`config.mk`:
```
export PLATFORM = ihp-sg13g2
export DESIGN_NAME = delta_sigma_dac
export DESIGN_NICKNAME = d
export VERILOG_FILES = /design/src/rtl/delta_sigma_dac.sv
export SDC_FILE = /design/constraint.sdc
export NUM_CORES = 1
export LEC_CHECK = 0
export ABC_CLOCK_PERIOD_IN_PS = 3600
export BUFFER_PORTS_ARGS = -buffer_cell sg13g2_buf_2
export CORE_MARGIN = 22
export CORE_UTILIZATION = 54
export CTS_CLUSTER_DIAMETER = 100
export DETAILED_ROUTE_END_ITERATION = 6
export GPL_ROUTABILITY_DRIVEN = 0
export GPL_TIMING_DRIVEN = 0
export HOLD_SLACK_MARGIN = 0.02
export PLACE_DENSITY_LB_ADDON = 0.05
export SYNTH_ARGS = -nofsm -noshare
export SYNTH_HDL_FRONTEND = slang
export SYNTH_SLANG_ARGS = --single-unit
```
`constraint.sdc`:
```
create_clock -name Clk -period 3.6 [get_ports Clk]
set_input_delay 0.72 -clock Clk [delete_from_list [all_inputs] [get_ports Clk]]
set_output_delay 0.72 -clock Clk [all_outputs]
set_load 0.02 [all_outputs]
```
`src/rtl/delta_sigma_dac.sv`:
```
// delta_sigma_dac: 1-bit delta-sigma DAC channel with selectable first or
// second order noise shaping.
//
// Samples arrive over a valid/ready handshake into a one-entry pending
// buffer. Each sample stays active for OSR modulator ticks. Ticks come from
// an internal clock-enable divider of CLK_DIV clocks.
//
// Ports:
//   Clk, Reset     system clock, synchronous active-high reset
//   Enable         modulator run enable (0 clears divider/counters/integrators)
//   Mode           0 = first order, 1 = second order (latched at boundary)
//   In_Data/Valid  unsigned sample offer; In_Ready = pending buffer empty
//   Out            registered bitstream for the external RC filter
//   Sample_Strobe  one-clock pulse: pending sample became active
//   Underrun       one-clock pulse: boundary reached with nothing pending
module delta_sigma_dac #(
  parameter int WIDTH   = 8,
  parameter int OSR     = 64,
  parameter int CLK_DIV = 1
) (
  input  logic             Clk,
  input  logic             Reset,
  input  logic             Enable,
  input  logic             Mode,
  input  logic [WIDTH-1:0] In_Data,
  input  logic             In_Valid,
  output logic             In_Ready,
  output logic             Out,
  output logic             Sample_Strobe,
  output logic             Underrun
);

  localparam int DW  = (CLK_DIV > 1) ? $clog2(CLK_DIV) : 1;
  localparam int OW  = $clog2(OSR);
  localparam int I1W = WIDTH + 3;
  localparam int I2W = WIDTH + 5;
  // Working width for the second-order sums: wide enough that nothing
  // wraps before saturation is applied.
  localparam int EW  = WIDTH + 7;

  localparam logic signed [EW-1:0] FBV = EW'(1) <<< WIDTH;
  localparam logic signed [EW-1:0] L1  = EW'(1) <<< (WIDTH + 1);
  localparam logic signed [EW-1:0] L2  = EW'(1) <<< (WIDTH + 3);

  logic [DW-1:0]           div_q, div_d;
  logic [OW-1:0]           osr_q, osr_d;
  logic [WIDTH-1:0]        a1_q, a1_d;
  logic signed [I1W-1:0]   i1_q, i1_d;
  logic signed [I2W-1:0]   i2_q, i2_d;
  logic [WIDTH-1:0]        x_q, x_d;
  logic                    mode_q, mode_d;
  logic [WIDTH-1:0]        pend_q, pend_d;
  logic                    pend_full_q, pend_full_d;
  logic                    in_ready_q, in_ready_d;
  logic                    out_q, out_d;
  logic                    strobe_q, strobe_d;
  logic                    underrun_q, underrun_d;

  logic                    tick, boundary, accept;
  logic [WIDTH:0]          s1;
  logic signed [EW-1:0]    fb, i1_sum, i1_sat, i2_sum, i2_sat;

  assign tick     = Enable && (div_q == DW'(CLK_DIV - 1));
  assign boundary = tick && (osr_q == OW'(OSR - 1));
  assign accept   = In_Valid && in_ready_q;

  // Modulator datapaths, both evaluated from the current state.
  always_comb begin
    s1     = {1'b0, a1_q} + {1'b0, x_q};
    fb     = out_q ? FBV : '0;
    i1_sum = EW'(i1_q) + EW'(x_q) - fb;
    if (i1_sum > L1)       i1_sat = L1;
    else if (i1_sum < -L1) i1_sat = -L1;
    else                   i1_sat = i1_sum;
    // Second integrator consumes the already-saturated first integrator.
    i2_sum = EW'(i2_q) + i1_sat - fb;
    if (i2_sum > L2)       i2_sat = L2;
    else if (i2_sum < -L2) i2_sat = -L2;
    else                   i2_sat = i2_sum;
  end

  always_comb begin
    div_d       = div_q;
    osr_d       = osr_q;
    a1_d        = a1_q;
    i1_d        = i1_q;
    i2_d        = i2_q;
    x_d         = x_q;
    mode_d      = mode_q;
    pend_d      = pend_q;
    pend_full_d = pend_full_q;
    out_d       = out_q;
    strobe_d    = 1'b0;
    underrun_d  = 1'b0;

    if (!Enable) begin
      div_d = '0;
      osr_d = '0;
      a1_d  = '0;
      i1_d  = '0;
      i2_d  = '0;
      out_d = 1'b0;
    end else begin
      div_d = tick ? '0 : div_q + 1'b1;
      if (tick) begin
        osr_d = boundary ? '0 : osr_q + 1'b1;
        // The boundary tick still modulates the outgoing sample.
        if (mode_q) begin
          i1_d  = I1W'(i1_sat);
          i2_d  = I2W'(i2_sat);
          out_d = !i2_sat[EW-1] && (i2_sat != '0);
        end else begin
          a1_d  = s1[WIDTH-1:0];
          out_d = s1[WIDTH];
        end
      end
    end

    if (boundary) begin
      if (pend_full_q) begin
        x_d         = pend_q;
        mode_d      = Mode;
        pend_full_d = 1'b0;
        strobe_d    = 1'b1;
        // Integrator state is meaningless across a change of loop order.
        if (Mode != mode_q) begin
          a1_d = '0;
          i1_d = '0;
          i2_d = '0;
        end
      end else begin
        underrun_d = 1'b1;
      end
    end

    // Accept only happens with the buffer empty, so it never collides with
    // the boundary pop; an accept on an empty boundary just fills pending.
    if (accept) begin
      pend_d      = In_Data;
      pend_full_d = 1'b1;
    end

    in_ready_d = !pend_full_d;
  end

  always_ff @(posedge Clk) begin
    if (Reset) begin
      div_q       <= '0;
      osr_q       <= '0;
      a1_q        <= '0;
      i1_q        <= '0;
      i2_q        <= '0;
      x_q         <= '0;
      mode_q      <= 1'b0;
      pend_q      <= '0;
      pend_full_q <= 1'b0;
      in_ready_q  <= 1'b1;
      out_q       <= 1'b0;
      strobe_q    <= 1'b0;
      underrun_q  <= 1'b0;
    end else begin
      div_q       <= div_d;
      osr_q       <= osr_d;
      a1_q        <= a1_d;
      i1_q        <= i1_d;
      i2_q        <= i2_d;
      x_q         <= x_d;
      mode_q      <= mode_d;
      pend_q      <= pend_d;
      pend_full_q <= pend_full_d;
      in_ready_q  <= in_ready_d;
      out_q       <= out_d;
      strobe_q    <= strobe_d;
      underrun_q  <= underrun_d;
    end
  end

  assign In_Ready      = in_ready_q;
  assign Out           = out_q;
  assign Sample_Strobe = strobe_q;
  assign Underrun      = underrun_q;

endmodule

```
`ihp-sg13g2_excerpts/config.mk`:
```
# From ihp-sg13g2/config.mk (excerpt)
# A value set with ?= is a default, which the design's own settings replace.
export DONT_USE_CELLS += \
sg13g2_lgcp_1 \
sg13g2_sighold \
sg13g2_slgcp_1 \
sg13g2_dfrbp_2
export MIN_ROUTING_LAYER    ?= Metal2
export MAX_ROUTING_LAYER    ?= Metal5
```
`ihp-sg13g2_excerpts/tech.lef`:
```
# From ihp-sg13g2/lef/sg13g2_tech.lef (excerpt)
LAYER Metal1
  TYPE ROUTING ;
  DIRECTION HORIZONTAL ;
  PITCH 0.42 ;
  WIDTH 0.16 ;
END Metal1
LAYER Metal2
  TYPE ROUTING ;
  DIRECTION VERTICAL ;
  PITCH 0.48 ;
  WIDTH 0.20 ;
END Metal2
LAYER Metal3
  TYPE ROUTING ;
  DIRECTION HORIZONTAL ;
  PITCH 0.42 ;
  WIDTH 0.20 ;
END Metal3
LAYER Metal4
  TYPE ROUTING ;
  DIRECTION VERTICAL ;
  PITCH 0.48 ;
  WIDTH 0.20 ;
END Metal4
LAYER Metal5
  TYPE ROUTING ;
  DIRECTION HORIZONTAL ;
  PITCH 0.42 ;
  WIDTH 0.20 ;
END Metal5
# From ihp-sg13g2/lef/sg13g2_stdcell.lef (excerpt)
SITE CoreSite
  CLASS CORE ;
  SIZE 0.48 BY 3.78 ;
END CoreSite
```
`ihp-sg13g2_excerpts/setRC.tcl`:
```
# From ihp-sg13g2/setRC.tcl (excerpt)
# Resistance in kohm and capacitance in pF, per um of wire. Final timing uses extracted values instead.
set_layer_rc -layer Metal2 -resistance 2.53519E-03 -capacitance 1.69121E-04
set_layer_rc -layer Metal3 -resistance 1.54329E-03 -capacitance 1.82832E-04
set_layer_rc -layer Metal4 -resistance 6.31424E-04 -capacitance 1.66454E-04
set_layer_rc -layer Metal5 -resistance 6.84051E-04 -capacitance 8.57431E-05
set_wire_rc -signal -resistance 2.07259E-03 -capacitance 1.73072E-04
set_wire_rc -clock -resistance 2.48603E-03 -capacitance 1.44812E-04
```
`ihp-sg13g2_excerpts/cells.lib`:
```
/* Excerpt of the cell library that the flow read, with its values unchanged. It holds, for a
   selection of cell families, the type with the most instances after synthesis (run 1). Some cells
   of the worst setup path after layout (run 1) are included. Delay tables are given for some arcs
   of that path. Of an arc's conditions, only those that set its delay on the path are kept. Other
   cells, attributes and tables are omitted. */
/* ihp-sg13g2/lib/sg13g2_stdcell_typ_1p20V_25C.lib */
library (sg13g2_stdcell_typ_1p20V_25C) {
  delay_model : table_lookup;
  capacitive_load_unit (1,pf);
  leakage_power_unit : "1pW";
  time_unit : "1ns";
  voltage_unit : "1V";
  input_threshold_pct_fall : 50;
  input_threshold_pct_rise : 50;
  nom_temperature : 25;
  nom_voltage : 1.2;
  output_threshold_pct_fall : 50;
  output_threshold_pct_rise : 50;
  slew_lower_threshold_pct_fall : 20;
  slew_lower_threshold_pct_rise : 20;
  slew_upper_threshold_pct_fall : 80;
  slew_upper_threshold_pct_rise : 80;
  operating_conditions (sg13g2_stdcell_typ_1p20V_25C) {
    process : 1;
    temperature : 25;
    voltage : 1.2;
  }
  lu_table_template (TIMING_DELAY_7x7ds1) {
    variable_1 : input_net_transition;
    variable_2 : total_output_net_capacitance;
  }
  cell (sg13g2_a21oi_1) {
    area : 9.072;
    cell_leakage_power : 114.477;
    pin (Y) {
      direction : "output";
      function : "!((A1*A2)+B1)";
      max_capacitance : 0.3;
    }
    pin (A1) {
      direction : "input";
      capacitance : 0.00301392;
      rise_capacitance : 0.00298592;
      fall_capacitance : 0.00304192;
    }
    pin (A2) {
      direction : "input";
      capacitance : 0.00304949;
      rise_capacitance : 0.00309582;
      fall_capacitance : 0.00300316;
    }
    pin (B1) {
      direction : "input";
      capacitance : 0.00287829;
      rise_capacitance : 0.0029488;
      fall_capacitance : 0.00280779;
    }
  }
  cell (sg13g2_a221oi_1) {
    area : 14.5152;
    pin (Y) {
      direction : "output";
      function : "!((A1*A2)+(B1*B2)+C1)";
      max_capacitance : 0.3;
      timing () {
        related_pin : "B2";
        timing_sense : negative_unate;
        timing_type : combinational;
        when : "(A1 * !A2 * B1 * !C1)";
        cell_rise (TIMING_DELAY_7x7ds1) {
          index_1 ("0.0186, 0.0966, 0.174, 0.3294, 0.6408, 1.263, 2.5074");
          index_2 ("0.001, 0.0234, 0.039, 0.0648, 0.108, 0.18, 0.3");
          values ( \
            "0.107336, 0.3069, 0.444153, 0.670791, 1.05023, 1.68157, 2.73412", \
            "0.136267, 0.33759, 0.475176, 0.70241, 1.08132, 1.71433, 2.76564", \
            "0.157489, 0.364341, 0.502094, 0.729024, 1.10886, 1.74051, 2.79396", \
            "0.190059, 0.415989, 0.55627, 0.784059, 1.16386, 1.79589, 2.8489", \
            "0.23475, 0.5061, 0.657984, 0.894278, 1.27707, 1.90975, 2.9628", \
            "0.292029, 0.639331, 0.81966, 1.08393, 1.48967, 2.13348, 3.18669", \
            "0.375875, 0.83052, 1.06028, 1.38107, 1.84952, 2.54799, 3.6347" \
          );
        }
      }
    }
    pin (A1) {
      direction : "input";
      capacitance : 0.00296655;
      rise_capacitance : 0.00294125;
      fall_capacitance : 0.00299185;
    }
    pin (A2) {
      direction : "input";
      capacitance : 0.00300247;
      rise_capacitance : 0.00305076;
      fall_capacitance : 0.00295419;
    }
    pin (B1) {
      direction : "input";
      capacitance : 0.00292453;
      rise_capacitance : 0.00291621;
      fall_capacitance : 0.00293285;
    }
    pin (B2) {
      direction : "input";
      capacitance : 0.00302059;
      rise_capacitance : 0.00308525;
      fall_capacitance : 0.00295594;
    }
    pin (C1) {
      direction : "input";
      capacitance : 0.0028559;
      rise_capacitance : 0.00293337;
      fall_capacitance : 0.00277843;
    }
  }
  cell (sg13g2_buf_1) {
    area : 7.2576;
    pin (X) {
      direction : "output";
      function : "A";
      max_capacitance : 0.3;
      timing () {
        related_pin : "A";
        timing_sense : positive_unate;
        timing_type : combinational;
        cell_rise (TIMING_DELAY_7x7ds1) {
          index_1 ("0.0186, 0.0966, 0.174, 0.3294, 0.6408, 1.263, 2.5074");
          index_2 ("0.001, 0.0234, 0.039, 0.0648, 0.108, 0.18, 0.3");
          values ( \
            "0.0497009, 0.115315, 0.158891, 0.230819, 0.350969, 0.551218, 0.884669", \
            "0.0829743, 0.149228, 0.192875, 0.26469, 0.385024, 0.585176, 0.91895", \
            "0.103788, 0.170779, 0.214343, 0.286279, 0.406452, 0.606907, 0.940268", \
            "0.132908, 0.202704, 0.246186, 0.317797, 0.437829, 0.63809, 0.971759", \
            "0.172056, 0.249008, 0.292117, 0.363637, 0.483223, 0.683356, 1.01661", \
            "0.224761, 0.315172, 0.358203, 0.429152, 0.5489, 0.747993, 1.08054", \
            "0.295565, 0.406667, 0.45348, 0.525325, 0.64542, 0.845755, 1.1786" \
          );
        }
      }
    }
    pin (A) {
      direction : "input";
      capacitance : 0.00226339;
      rise_capacitance : 0.00229273;
      fall_capacitance : 0.00223405;
    }
  }
  cell (sg13g2_nand2_1) {
    area : 7.2576;
    cell_leakage_power : 81.2456;
    pin (Y) {
      direction : "output";
      function : "!(A*B)";
      max_capacitance : 0.3;
    }
    pin (A) {
      direction : "input";
      capacitance : 0.00288593;
      rise_capacitance : 0.00292764;
      fall_capacitance : 0.00284422;
    }
    pin (B) {
      direction : "input";
      capacitance : 0.00297812;
      rise_capacitance : 0.00309603;
      fall_capacitance : 0.0028602;
    }
  }
  cell (sg13g2_nor2_1) {
    area : 7.2576;
    cell_leakage_power : 82.9235;
    pin (Y) {
      direction : "output";
      function : "!(A+B)";
      max_capacitance : 0.3;
    }
    pin (A) {
      direction : "input";
      capacitance : 0.00304068;
      rise_capacitance : 0.00301218;
      fall_capacitance : 0.00306918;
    }
    pin (B) {
      direction : "input";
      capacitance : 0.00291906;
      rise_capacitance : 0.00299277;
      fall_capacitance : 0.00284534;
    }
  }
}
```
# ---- The excerpt's cells in the synthesized netlist (run 1)
# lib_cell count area_um2
set synth_cell_usage {}
lappend synth_cell_usage {nand2_1 118 856.4}
lappend synth_cell_usage {nor2_1 80 580.6}
lappend synth_cell_usage {a21oi_1 69 626.0}
lappend synth_cell_usage {buf_1 36 261.3}
lappend synth_cell_usage {a221oi_1 12 174.2}
lappend synth_cell_usage {{other types (32)} 437 7146.6}
lappend synth_cell_usage {total 752 9645.0}

# ---- Cell delays on the worst setup path of the routed design (run 1)
# With extracted wires. A load is pins plus wire; the timer also models wire resistance, so a delay can differ from the table's value at that load.
dict set report layout_launch {
  path_kind {register to register}
  launch_clock_arrival_ns 0.3283
}
# lib_cell pins edges input_wire_delay_ns in_slew_ns fanout load_pF cell_delay_ns out_arrival_ns
set layout_arcs {}
lappend layout_arcs {dfrbpq_2 CLK->Q rise->fall 0.0000 0.0310 1 0.0096 0.1844 0.5127}
lappend layout_arcs {buf_8 A->X fall->fall 0.0001 0.0286 3 0.0298 0.0778 0.5906}
lappend layout_arcs {buf_16 A->X fall->fall 0.0004 0.0263 8 0.0378 0.0733 0.6643}
lappend layout_arcs {or2_1 B->X fall->fall 0.0000 0.0230 1 0.0058 0.1015 0.7659}
lappend layout_arcs {a221oi_1 B2->Y fall->rise 0.0000 0.0348 1 0.0053 0.1513 0.9172}
lappend layout_arcs {buf_4 A->X rise->rise 0.0000 0.1329 3 0.0149 0.1381 1.0553}
lappend layout_arcs {o21ai_1 A1->Y rise->fall 0.0002 0.0366 2 0.0100 0.0912 1.1468}
lappend layout_arcs {nand4_1 A->Y fall->rise 0.0001 0.0794 1 0.0076 0.0698 1.2167}
lappend layout_arcs {buf_4 A->X rise->rise 0.0001 0.0616 6 0.0218 0.1109 1.3277}
lappend layout_arcs {nand3_1 B->Y rise->fall 0.0002 0.0391 3 0.0182 0.1654 1.4933}
lappend layout_arcs {a221oi_1 A1->Y fall->rise 0.0002 0.2192 2 0.0101 0.2484 1.7419}
lappend layout_arcs {nor4_2 A->Y rise->fall 0.0001 0.1894 2 0.0100 0.1028 1.8448}
lappend layout_arcs {{[10 not listed]} -- -- -- -- -- -- -- --}
lappend layout_arcs {buf_1 A->X rise->rise 0.0001 0.0313 1 0.0046 0.0657 2.9816}
lappend layout_arcs {buf_1 A->X rise->rise 0.0001 0.0286 1 0.0033 0.0606 3.0423}
lappend layout_arcs {buf_1 A->X rise->rise 0.0000 0.0236 1 0.0046 0.0625 3.1048}
lappend layout_arcs {buf_1 A->X rise->rise 0.0001 0.0285 1 0.0030 0.0597 3.1646}
lappend layout_arcs {buf_1 A->X rise->rise 0.0000 0.0225 1 0.0041 0.0603 3.2249}
lappend layout_arcs {buf_1 A->X rise->rise 0.0000 0.0262 1 0.0041 0.0620 3.2870}
lappend layout_arcs {buf_1 A->X rise->rise 0.0000 0.0266 1 0.0040 0.0619 3.3489}
lappend layout_arcs {buf_1 A->X rise->rise 0.0000 0.0262 1 0.0056 0.0666 3.4155}
lappend layout_arcs {nand2_1 B->Y rise->fall 0.0001 0.0323 1 0.0059 0.0601 3.4756}
lappend layout_arcs {xnor2_1 B->Y fall->rise 0.0000 0.0463 1 0.0076 0.0969 3.5726}
lappend layout_arcs {nand2_1 B->Y rise->fall 0.0001 0.0927 1 0.0051 0.0776 3.6503}
lappend layout_arcs {o21ai_1 A1->Y fall->rise 0.0001 0.0885 1 0.0027 0.1045 3.7548}
dict set report layout_path_end {
  arrival_time_ns 3.7548
  required_time_ns 3.8018
  setup_slack_ns 0.0469
}

==> metrics.md, run 1 <==
| Metric | Value |
|---|---|
| Detailed-route via count | 5799 |
| Nature of the critical path startpoint | flip-flop |
| Number of buffers created by CTS | 17 |
| Total area of sequential cells | 2992 sq um |
| Number of fillers in the final layout | 982 |
| Share of the synthesized area in the top cell type | 0.3098 |
| Violations in the final reports | max-fanout violations |
| Synth-to-layout area growth | 22.10% |
| WS Path Type | reg2reg |
| Count of final hold-check violations | 0 |
| Synth Flop Type | dfrbpq_1 |
| Global route total overflow | 0 |
| CTS root buffer | buf_4 |
| Run status | complete, but fails checks |
| Synth top area cells | dfrbpq_1 31%, nand2_1 8.9%, a21oi_1 6.5% |
| Crit. End Element | flip-flop |
| HPWL reported at the end of detailed placement | 15280 um |
| Number of tap cells added at floorplan | 0 |
| Cell type with the highest aggregate area in the netlist | dfrbpq_1 |
| Maximum fanout encountered on the critical timing path | 8 |
| Crit share post-route | 0.9870 |
| Starting Density | 0.5464 |
| Aggregate negative setup slack | 0 ns |
| Most instantiated cells after synthesis | 118 x nand2_1, 80 x nor2_1, 69 x a21oi_1 |
| Remaining routing DRC violations | 0 |
| Horizontal extent of the die | 177.6 um |
| # diodes | 0 |
| Fraction of layout instances using a drive strength above 1 | 0.09874 |
| Crit-path max cell delay | 0.25 ns |
| Core footprint | 17650 sq um |
| Power per standard cell area | 128.0 nW/um^2 |
| Netlist area before placement | 9645 sq um |
| Total detailed-routing wirelength | 20800 um |
| Largest vdd supply drop | 4.979 mV |
| Number of sinks on the clock net | 61 |
| Max Transition Viols Final | 0 |
| Worst Max-Slew Pin Slew | 0.3393 ns |
| Final-stage net count | 964 |
| Vias in the first global route | 5459 |
| Sequential area share after synthesis | 0.3098 |
| Critical-path cell with the highest stage delay | a221oi_1 |
| Total track usage | 0.08791 |
| Number of standard-cell rows in the floorplan | 35 |
| Data required, critical path | 3.80 ns |
| Pin count of the biggest net entering global routing | 17 |
| Number of search-and-repair iterations in the first detailed-routing pass | 5 |
| Leakage power | 418.5 nW |
| Area of the multi-input gates | 6031 sq um |
| Crit path time final | 3.553 ns |
| Number of max-fanout violations in the final report | 1 |
| Synthesized instance count | 752 |
| Maximum buffer depth of the clock tree | 2 |
| Die Y | 177.6 um |
| Source-to-sink clock delay at the later pin of the worst-skew pair | 0.33 ns |
| Count of buffers inserted at the top-level ports | 16 |
| Max-cap violation count | 0 |
| Setup repair after global routing missed its margin | true |
| Post-Route Skew | 0.004880 ns |
| Cell area after placement | 10470 sq um |
| Normalized max-slew margin | 0.8647 |
| Most used standard cell by instance count after synthesis | nand2_1 |
| Iter 0 DRT Violations | 448 |
| Max frequency | 0.2814 GHz |
| CP dominant cell by count | buf_1 |
| Classification of the worst-slack hold path | reg2reg |
| Total setup violations reported at the end of the flow | 0 |
| Number of distinct standard cells referenced by the synthesized netlist | 37 |
| Per-cell routed wire length | 21.85 um |
| Number of synthesized register bits | 61 |
| CTS HTree Levels | 4 |
| Synthesis Warnings | 1 |
| TritonCTS clock tree | done |
| Post-route cell area | 11780 sq um |
| Arrival time of data at the critical path endpoint | 3.75 ns |
| Number of nets with antenna violations after routing | 0 |
| Ratio of routed vias to standard cells | 6.091 |
| Global-route wire length before repair | 32520 um |
| Die Footprint | 31560 sq um |
| Ports | 17 |
| Post-Synthesis Mean Instance Area | 12.83 sq um |
| Clock-pin slew on the worst setup and hold paths | 0.03 ns |
| Antenna violations before repair | 0 |
worst max-delay path, delay by kind of cell, from the launching register on:
family	cells	cell delay, ns
buffers and inverters	19	1.53
AND/OR/NAND/NOR	7	0.83
XOR/XNOR	2	0.21
AO/OA/AOI/OAI	5	0.69
flip-flops	1	0.18
flip-flops by register name, summed over array words and instances (netlist names), 6 cells and up:
signal	flops
i2_q	13
i1_q	11
a1_q	8
pend_q	8
x_q	8
osr_q	6
cell families after synthesis:
logic type	count (synthesis)	synth area share
AND/OR/NAND/NOR	371	0.3298
XOR/XNOR	67	0.1008
multiplexers	8	0.01543
AO/OA/AOI/OAI	164	0.1691
other	2	0.001505
flip-flops	61	0.3098
buffers and inverters	79	0.07355
area by class of cell:
class,instances,area share
multi-input cells,610,0.5121
flip-flops and latches,61,0.2540
repair buffers,123,0.1038
plain buffers,56,0.04791
tie cells,62,0.03821
clock buffers,17,0.03328
inverters,20,0.009244
clock inverters,3,0.001387
stage by stage:
stage	instances	hold WS, ns	power, mW	setup WS, ns	util
CTS	908	0.2911	1.523	0.009213	0.6322
global route	952	0.2991	1.555	-0.2061	0.6671
global placement	828	0.2662	0.9685	0.09551	0.5792
floorplan	812	0.2500	0.9576	0.5508	-
finish	952	0.2911	1.508	0.04694	0.6671
detailed placement	861	0.2812	0.9712	-0.7456	0.5928
where the power goes:
group          total (mW)  switching (mW)  internal, mW
Sequential          0.928         0.00278         0.925
Clock               0.545           0.208         0.337
Combinational      0.0348          0.0239        0.0109
worst paths after layout:
check	start	slack (ns)	depth (start not counted)	to
setup reg to reg	x_q[1]	0.05	33	i2_q[6]
hold reg to reg	pend_q[4]	0.29	2	x_q[4]
hold / removal	pend_q[4]	0.29	2	x_q[4]
setup / recovery	x_q[1]	0.05	33	i2_q[6]
per-layer routing:
metal | routed length [um] | track usage | part of all wire | vias up
Metal5 | 44 | 0 | 0.0021 | -
Metal1 | - | - | - | 2935
Metal2 | 10770 | 0.2286 | 0.52 | 2598
Metal3 | 8595 | 0.1340 | 0.41 | 259
Metal4 | 1387 | 0.0004368 | 0.067 | 7
repair_timing:
item / 4_1_cts / 5_1_grt
setup buffers: 27 / 50
pin swaps: 25 / 41
endpoints found under the setup margin: 14 / 14
resized for setup: 19 / 30
hold buffers: 0 / 0
cells in the final DEF (no fill, tap or decap), types with 2 or more instances in the layout:
master / instances
buf_1: 126
nand2_1: 118
nor2_1: 79
a21oi_1: 66
tiehi: 61
dfrbpq_1: 59
o21ai_1: 58
xnor2_1: 38
nand3_1: 33
buf_2: 30
xor2_1: 29
buf_8: 25
nor3_1: 24
inv_1: 23
or2_1: 19
nand2b_1: 17
a21o_1: 16
and2_1: 13
nor2b_1: 12
a221oi_1: 12
nand4_1: 12
buf_4: 9
a22oi_1: 8
nor4_2: 7
mux2_1: 6
nand3b_1: 6
or3_1: 6
buf_16: 6
and4_1: 5
nor4_1: 5
nor3_2: 4
and3_1: 4
a21oi_2: 4
nor2_2: 2
or4_1: 2
nand2_2: 2
mux2_2: 2
dfrbpq_2: 2
Note: power is estimated with default switching activity, not from simulation.
==> run 2, diff against run 1 <==
Settings changed: CAP_MARGIN set to 20, MAX_ROUTING_LAYER set to Metal4.
==> run 2 against run 1 <==
Against the previous run: register-to-register slack lost 0.03 ns; clock-buffer cell count is the same; the flow still finishes with violations (max-fanout violations); die area is the same; power grew 0.17%; combinational power is essentially flat; critical path depth is the same.
==> metrics.md, run 2 (synthesis gave the netlist of run 1 again) <==
| Metric | Value |
|---|---|
| Crit-path max cell delay | 0.25 ns (about the same) |
| CP dominant cell by count | buf_1 |
| Worst Max-Slew Pin Slew | 0.3677 ns (+0.02838 ns) |
| Remaining routing DRC violations | 0 (unchanged) |
| Run status | complete, but fails checks |
| Leakage power | 419.0 nW (+0.14%) |
| Crit. End Element | flip-flop |
| Ratio of routed vias to standard cells | 6.083 (-0.14%) |
| TritonCTS clock tree | done |
| Per-cell routed wire length | 21.90 um (+0.25%) |
| HPWL reported at the end of detailed placement | 15280 um (unchanged) |
| Max frequency | 0.2794 GHz (-0.72%) |
| Arrival time of data at the critical path endpoint | 3.79 ns (+0.04 ns) |
| Total power | 1.510 mW (+0.17%) |
| Antenna violations before repair | 0 (unchanged) |
| Number of standard-cell rows in the floorplan | 35 (unchanged) |
| Number of search-and-repair iterations in the first detailed-routing pass | 4 (-1) |
| Data required, critical path | 3.81 ns (about the same) |
| FF-to-FF setup slack | 0.02 ns (-0.03 ns) |
| Max-cap violation count | 0 (unchanged) |
| Post-Place Worst Slack | -0.7456 ns (unchanged) |
| Reg with most FFs | i2_q |
| Die Y | 177.6 um (unchanged) |
| Number of flip-flops in the largest register | 13 (unchanged) |
| Count of final hold-check violations | 0 (unchanged) |
| Detailed-route via count | 5797 (-0.034%) |
| Power per standard cell area | 128.7 nW/um^2 (+0.48%) |
| Number of sinks on the clock net | 61 (unchanged) |
| Fraction of layout instances using a drive strength above 1 | 0.09759 (-0.001153) |
| Number of fillers in the final layout | 986 (+0.41%) |
| Vias in the first global route | 5475 (+0.29%) |
| Total track usage | 0.1228 (+0.03484) |
| Classification of the worst-slack hold path | reg2reg |
| Source-to-sink clock delay at the later pin of the worst-skew pair | 0.34 ns (about the same) |
| Global-route wire length before repair | 32650 um (+0.40%) |
| Starting Density | 0.5464 (unchanged) |
| Metal2 Wirelength | 10920 um (+1.4%) |
| Die Footprint | 31560 sq um (unchanged) |
| Most frequent standard cell in the layout excluding fill and tap cells | buf_1 |
| Number of nets with antenna violations after routing | 0 (unchanged) |
| Nature of the critical path startpoint | flip-flop |
| Max Transition Viols Final | 0 (unchanged) |
| Final-stage net count | 965 (+0.10%) |
| Total setup violations reported at the end of the flow | 0 (unchanged) |
| # diodes | 0 (unchanged) |
| Total detailed-routing wirelength | 20870 um (+0.35%) |
| Ports | 17 (unchanged) |
| Synth-to-layout area growth | 21.73% |
| Count of buffers inserted at the top-level ports | 16 (unchanged) |
| Crit share post-route | 0.9941 (+0.007114) |
| Worst reg-to-reg path cell count | 33 (unchanged) |
| WS Path Type | reg2reg |
| Critical-path cell with the highest stage delay | a221oi_1 |
| Number of buffers created by CTS | 17 (unchanged) |
| CTS root buffer | buf_4 |
| Number of tap cells added at floorplan | 0 (unchanged) |
| Metal3 layer wire length in the routed design | 8675 um (+0.93%) |
| Horizontal extent of the die | 177.6 um (unchanged) |
| Setup repair after global routing missed its margin | true |
| Clock-pin slew on the worst setup and hold paths | 0.03 ns (about the same) |
| Core footprint | 17650 sq um (unchanged) |
| Total Metal4 wirelength after detailed routing | 1280 um (-7.7%) |
| Setup WS post-layout | 0.02133 ns (-0.02561 ns) |
| Pin count of the biggest net entering global routing | 17 (unchanged) |
| Crit path time final | 3.579 ns (+0.02561 ns) |
| Global route total overflow | 0 (unchanged) |
| Hold-critical path depth | 1 (-1) |
| Commonest non-fill, non-tap cells in the layout | 127 x buf_1, 118 x nand2_1, 79 x nor2_1 |
| Iter 0 DRT Violations | 426 (-4.9%) |
| Number of max-fanout violations in the final report | 1 (unchanged) |
| Normalized max-slew margin | 0.8533 (-0.01132) |
| Largest vdd supply drop | 5.006 mV (+0.53%) |
| CTS HTree Levels | 4 (unchanged) |
| Post-Route Skew | 0.01049 ns (+0.005606 ns) |
| Maximum buffer depth of the clock tree | 2 (unchanged) |
| Registers with the most flip-flops | i2_q: 13 flops, i1_q: 11 flops |
| Maximum fanout encountered on the critical timing path | 8 (unchanged) |
| Violations in the final reports | max-fanout violations |
## run 2: final timing paths
check,startpoint,end
min reg2reg,pend_full_q,Underrun
max reg2reg,x_q[1],i2_q[6]
max,x_q[1],i2_q[6]
min,pend_full_q,Underrun
## run 2: critical path, delay by kind of cell (launching register included)
kind,cells,cell delay [ns]
and+or+nand+nor,7,0.85
AOI/OAI and AO/OA,5,0.69
xor gates and xnor gates,2,0.21
buffers and inverters,19,1.53
DFF,1,0.18
## run 2: metrics by stage
stage	util	instances	hold slack [ns]	cell area (sq um)	setup TNS (ns)
final	0.6651	953	0.2908	11740	0
after global routing	0.6651	953	0.3032	11740	-2.161
after CTS	0.6322	908	0.2911	11160	0
after detailed placement	0.5928	861	0.2812	10470	-8.443
after global placement	0.5792	828	0.2662	10230	0
after floorplan	-	812	0.2500	10080	0
## run 2: routing by layer
metal,global-route usage,share of wire
Metal2,0.2298,0.52
Metal3,0.1344,0.42
Metal4,0.0004368,0.061
Metal5,-,0
## run 2: cell type report
class	instances	area, sq um	share of cell area
clock inverter	3	16.33	0.001391
tie	62	450.0	0.03832
sequential	61	2992	0.2548
inverter	20	108.9	0.009272
timing repair buffer	124	1194	0.1017
multi-input combinational	610	6024	0.5131
buffer	56	564.3	0.04806
clock buffer	17	391.9	0.03338
## run 2: repair_timing
action | CTS | global route
endpoints found under the setup margin | 14 | 14
gates resized for setup | 19 | 27
hold buffers | 0 | 0
setup buffers | 27 | 50
pin swaps | 25 | 39
## run 2: where the power goes
| part | switching [mW] | internal [mW] | total (mW) |
|---|---|---|---|
| registers | 0.00278 | 0.925 | 0.928 |
| logic | 0.0241 | 0.0109 | 0.0350 |
| clock network | 0.210 | 0.337 | 0.548 |
==> run 3, diff against run 2 <==
Settings changed: ABC_CLOCK_PERIOD_IN_PS 3600 to 3800.
Clock period 3.6 ns to 3.8 ns, I/O delays scaled along.
==> run 3 against run 2 <==
Against the previous run: maximum frequency down 3.1%; global-route usage down 0.22 points; largest cell class unchanged; routed wire length down 2.8%; die area unchanged; critical path type unchanged; the flow still finishes with violations (max-fanout violations); sequential share of layout area up 0.51 points; critical endpoint unchanged.
==> metrics.md, run 3 (synthesis gave the netlist of run 1 again) <==
| Metric | Value |
|---|---|
| Crit path time final | 3.695 ns (+0.1161 ns) |
| Largest vdd supply drop | 4.744 mV (-5.2%) |
| Ratio of routed vias to standard cells | 6.085 (about the same) |
| Max-cap violation count | 0 (unchanged) |
| Iter 0 DRT Violations | 403 (-5.4%) |
| Nature of the critical path startpoint | flip-flop |
| Number of cells after detailed placement | 861 (unchanged) |
| Max frequency | 0.2707 GHz (-3.1%) |
| Registers with the most flip-flops | i2_q: 13 flops, i1_q: 11 flops |
| Number of search-and-repair iterations in the first detailed-routing pass | 5 (+1) |
| Remaining routing DRC violations | 0 (unchanged) |
| Data required, critical path | 4.00 ns (+0.19 ns) |
| Total track usage | 0.1206 (-0.002155) |
| Synth-to-layout area growth | 19.28% |
| Reg with most FFs | i2_q |
| Number of tap cells added at floorplan | 0 (unchanged) |
| Leakage power | 429.8 nW (+2.6%) |
| Violations in the final reports | max-fanout violations |
| Number of max-fanout violations in the final report | 1 (unchanged) |
| WS Path Type | reg2reg |
| Number of sinks on the clock net | 61 (unchanged) |
| Total detailed-routing wirelength | 20280 um (-2.8%) |
| Non-filler cells in the finished layout | 937 (-1.7%) |
| Number of standard-cell rows in the floorplan | 35 (unchanged) |
| Crit share post-route | 0.9723 (-0.02176) |
| Critical-path cell with the highest stage delay | or4_1 |
| Detailed-route via count | 5702 (-1.6%) |
| CTS HTree Levels | 4 (unchanged) |
| Crit. End Element | flip-flop |
| Worst Max-Slew Pin Slew | 0.3679 ns (+0.0002344 ns) |
| Most frequent standard cell in the layout excluding fill and tap cells | nand2_1 |
| Vias in the first global route | 5388 (-1.6%) |
| Number of nets with antenna violations after routing | 0 (unchanged) |
| Count of final hold-check violations | 0 (unchanged) |
| Starting Density | 0.5464 (unchanged) |
| CTS root buffer | buf_4 |
| Cell area after placement | 10470 sq um (unchanged) |
| Final-stage net count | 949 (-1.7%) |
| Die Y | 177.6 um (unchanged) |
| Run status | complete, but fails checks |
| Normalized max-slew margin | 0.8533 (about the same) |
| Maximum buffer depth of the clock tree | 2 (unchanged) |
| Clock-pin slew on the worst setup and hold paths | 0.03 ns (about the same) |
| Antenna violations before repair | 0 (unchanged) |
| Max Transition Viols Final | 0 (unchanged) |
| Source-to-sink clock delay at the later pin of the worst-skew pair | 0.33 ns (about the same) |
| Number of flip-flops in the largest register | 13 (unchanged) |
| Global route total overflow | 0 (unchanged) |
| Commonest non-fill, non-tap cells in the layout | 118 x nand2_1, 114 x buf_1, 80 x nor2_1 |
| Fraction of layout instances using a drive strength above 1 | 0.09285 (-0.004737) |
| Global-route wire length before repair | 32090 um (-1.7%) |
| CP dominant cell by count | buf_1 |
| Post-route cell area | 11510 sq um (-2.0%) |
| Buffering stage count on the worst path with inverters included | 21 (+2) |
| Count of buffers inserted at the top-level ports | 16 (unchanged) |
| Arrival time of data at the critical path endpoint | 3.90 ns (+0.11 ns) |
| Die Footprint | 31560 sq um (unchanged) |
| HPWL reported at the end of detailed placement | 15280 um (unchanged) |
| Core footprint | 17650 sq um (unchanged) |
| Horizontal extent of the die | 177.6 um (unchanged) |
| Post-Route Skew | 0.006285 ns (-0.004201 ns) |
| Ports | 17 (unchanged) |
| Power per standard cell area | 124.2 nW/um^2 (-3.4%) |
| CTS Hold Bufs | 0 (unchanged) |
| Classification of the worst-slack hold path | reg2reg |
| Maximum fanout encountered on the critical timing path | 8 (unchanged) |
| TritonCTS clock tree | done |
| Pin count of the biggest net entering global routing | 17 (unchanged) |
| Number of buffers created by CTS | 17 (unchanged) |
| Crit-path max cell delay | 0.24 ns (about the same) |
| CP delay by family, top | buffers and inverters |
| Setup repair after global routing missed its margin | true |
| Per-cell routed wire length | 21.64 um (-1.2%) |
| # diodes | 0 (unchanged) |
| Total setup violations reported at the end of the flow | 0 (unchanged) |
run 3: changes by cell type in the layout (fill, tap and decap cells not counted), moves of 2 or more:
cell / previous run / this run
buf_1: 127 / 114
buf_4: 9 / 12
buf_2: 31 / 29
buf_16: 5 / 2
run 3: where the power goes:
| part | internal, mW | switching (mW) | total, mW |
|---|---|---|---|
| Combinational | 0.0103 | 0.0227 | 0.0331 |
| Clock | 0.319 | 0.198 | 0.517 |
| Sequential | 0.876 | 0.00264 | 0.879 |
run 3: area by class of cell:
type	count	area, sq um
clock inverter	3	16.33
inverter	20	108.9
fill	995	6149
multi-input combinational	610	6018
timing repair buffer	105	927.2
buffer	59	602.4
sequential	61	2990
tie	62	450.0
clock buffer	17	391.9
run 3: final timing paths:
kind               start  endpoint  slack, ns  depth (start not counted)
max               x_q[0]   i2_q[6]       0.11                         35
min          pend_full_q  Underrun       0.29                          1
max reg2reg       x_q[0]   i2_q[6]       0.11                         35
min reg2reg  pend_full_q  Underrun       0.29                          1
run 3: timing repair:
action,4_1_cts,5_1_grt
setup endpoints to repair,13,13
resized for setup,10,24
setup buffers,9,47
hold endpoints to repair,0,0
pin swaps,8,32
run 3: layer usage:
| layer | track usage | vias to the layer above | wire [um] |
|---|---|---|---|
| Metal5 | - | - | 0 |
| Metal4 | 0 | 0 | 1346 |
| Metal3 | 0.1333 | 260 | 8573 |
| Metal2 | 0.2245 | 2536 | 10360 |
| Metal1 | - | 2906 | - |
run 3: through the flow:
| stage | power, mW | TNS (ns) | worst slack (ns) | utilization | hold slack (ns) |
|---|---|---|---|---|---|
| 2_1_floorplan | 0.9072 | 0 | 0.7508 | - | 0.2500 |
| 3_3_place_gp | 0.9175 | 0 | 0.2955 | 0.5792 | 0.2662 |
| 3_5_place_dp | 0.9201 | -5.713 | -0.5456 | 0.5928 | 0.2812 |
| 4_1_cts | 1.443 | 0 | 0.01698 | 0.6223 | 0.2911 |
| 5_1_grt | 1.475 | -0.6916 | -0.1085 | 0.6517 | 0.3032 |
| 6_report | 1.429 | 0 | 0.1052 | 0.6517 | 0.2905 |
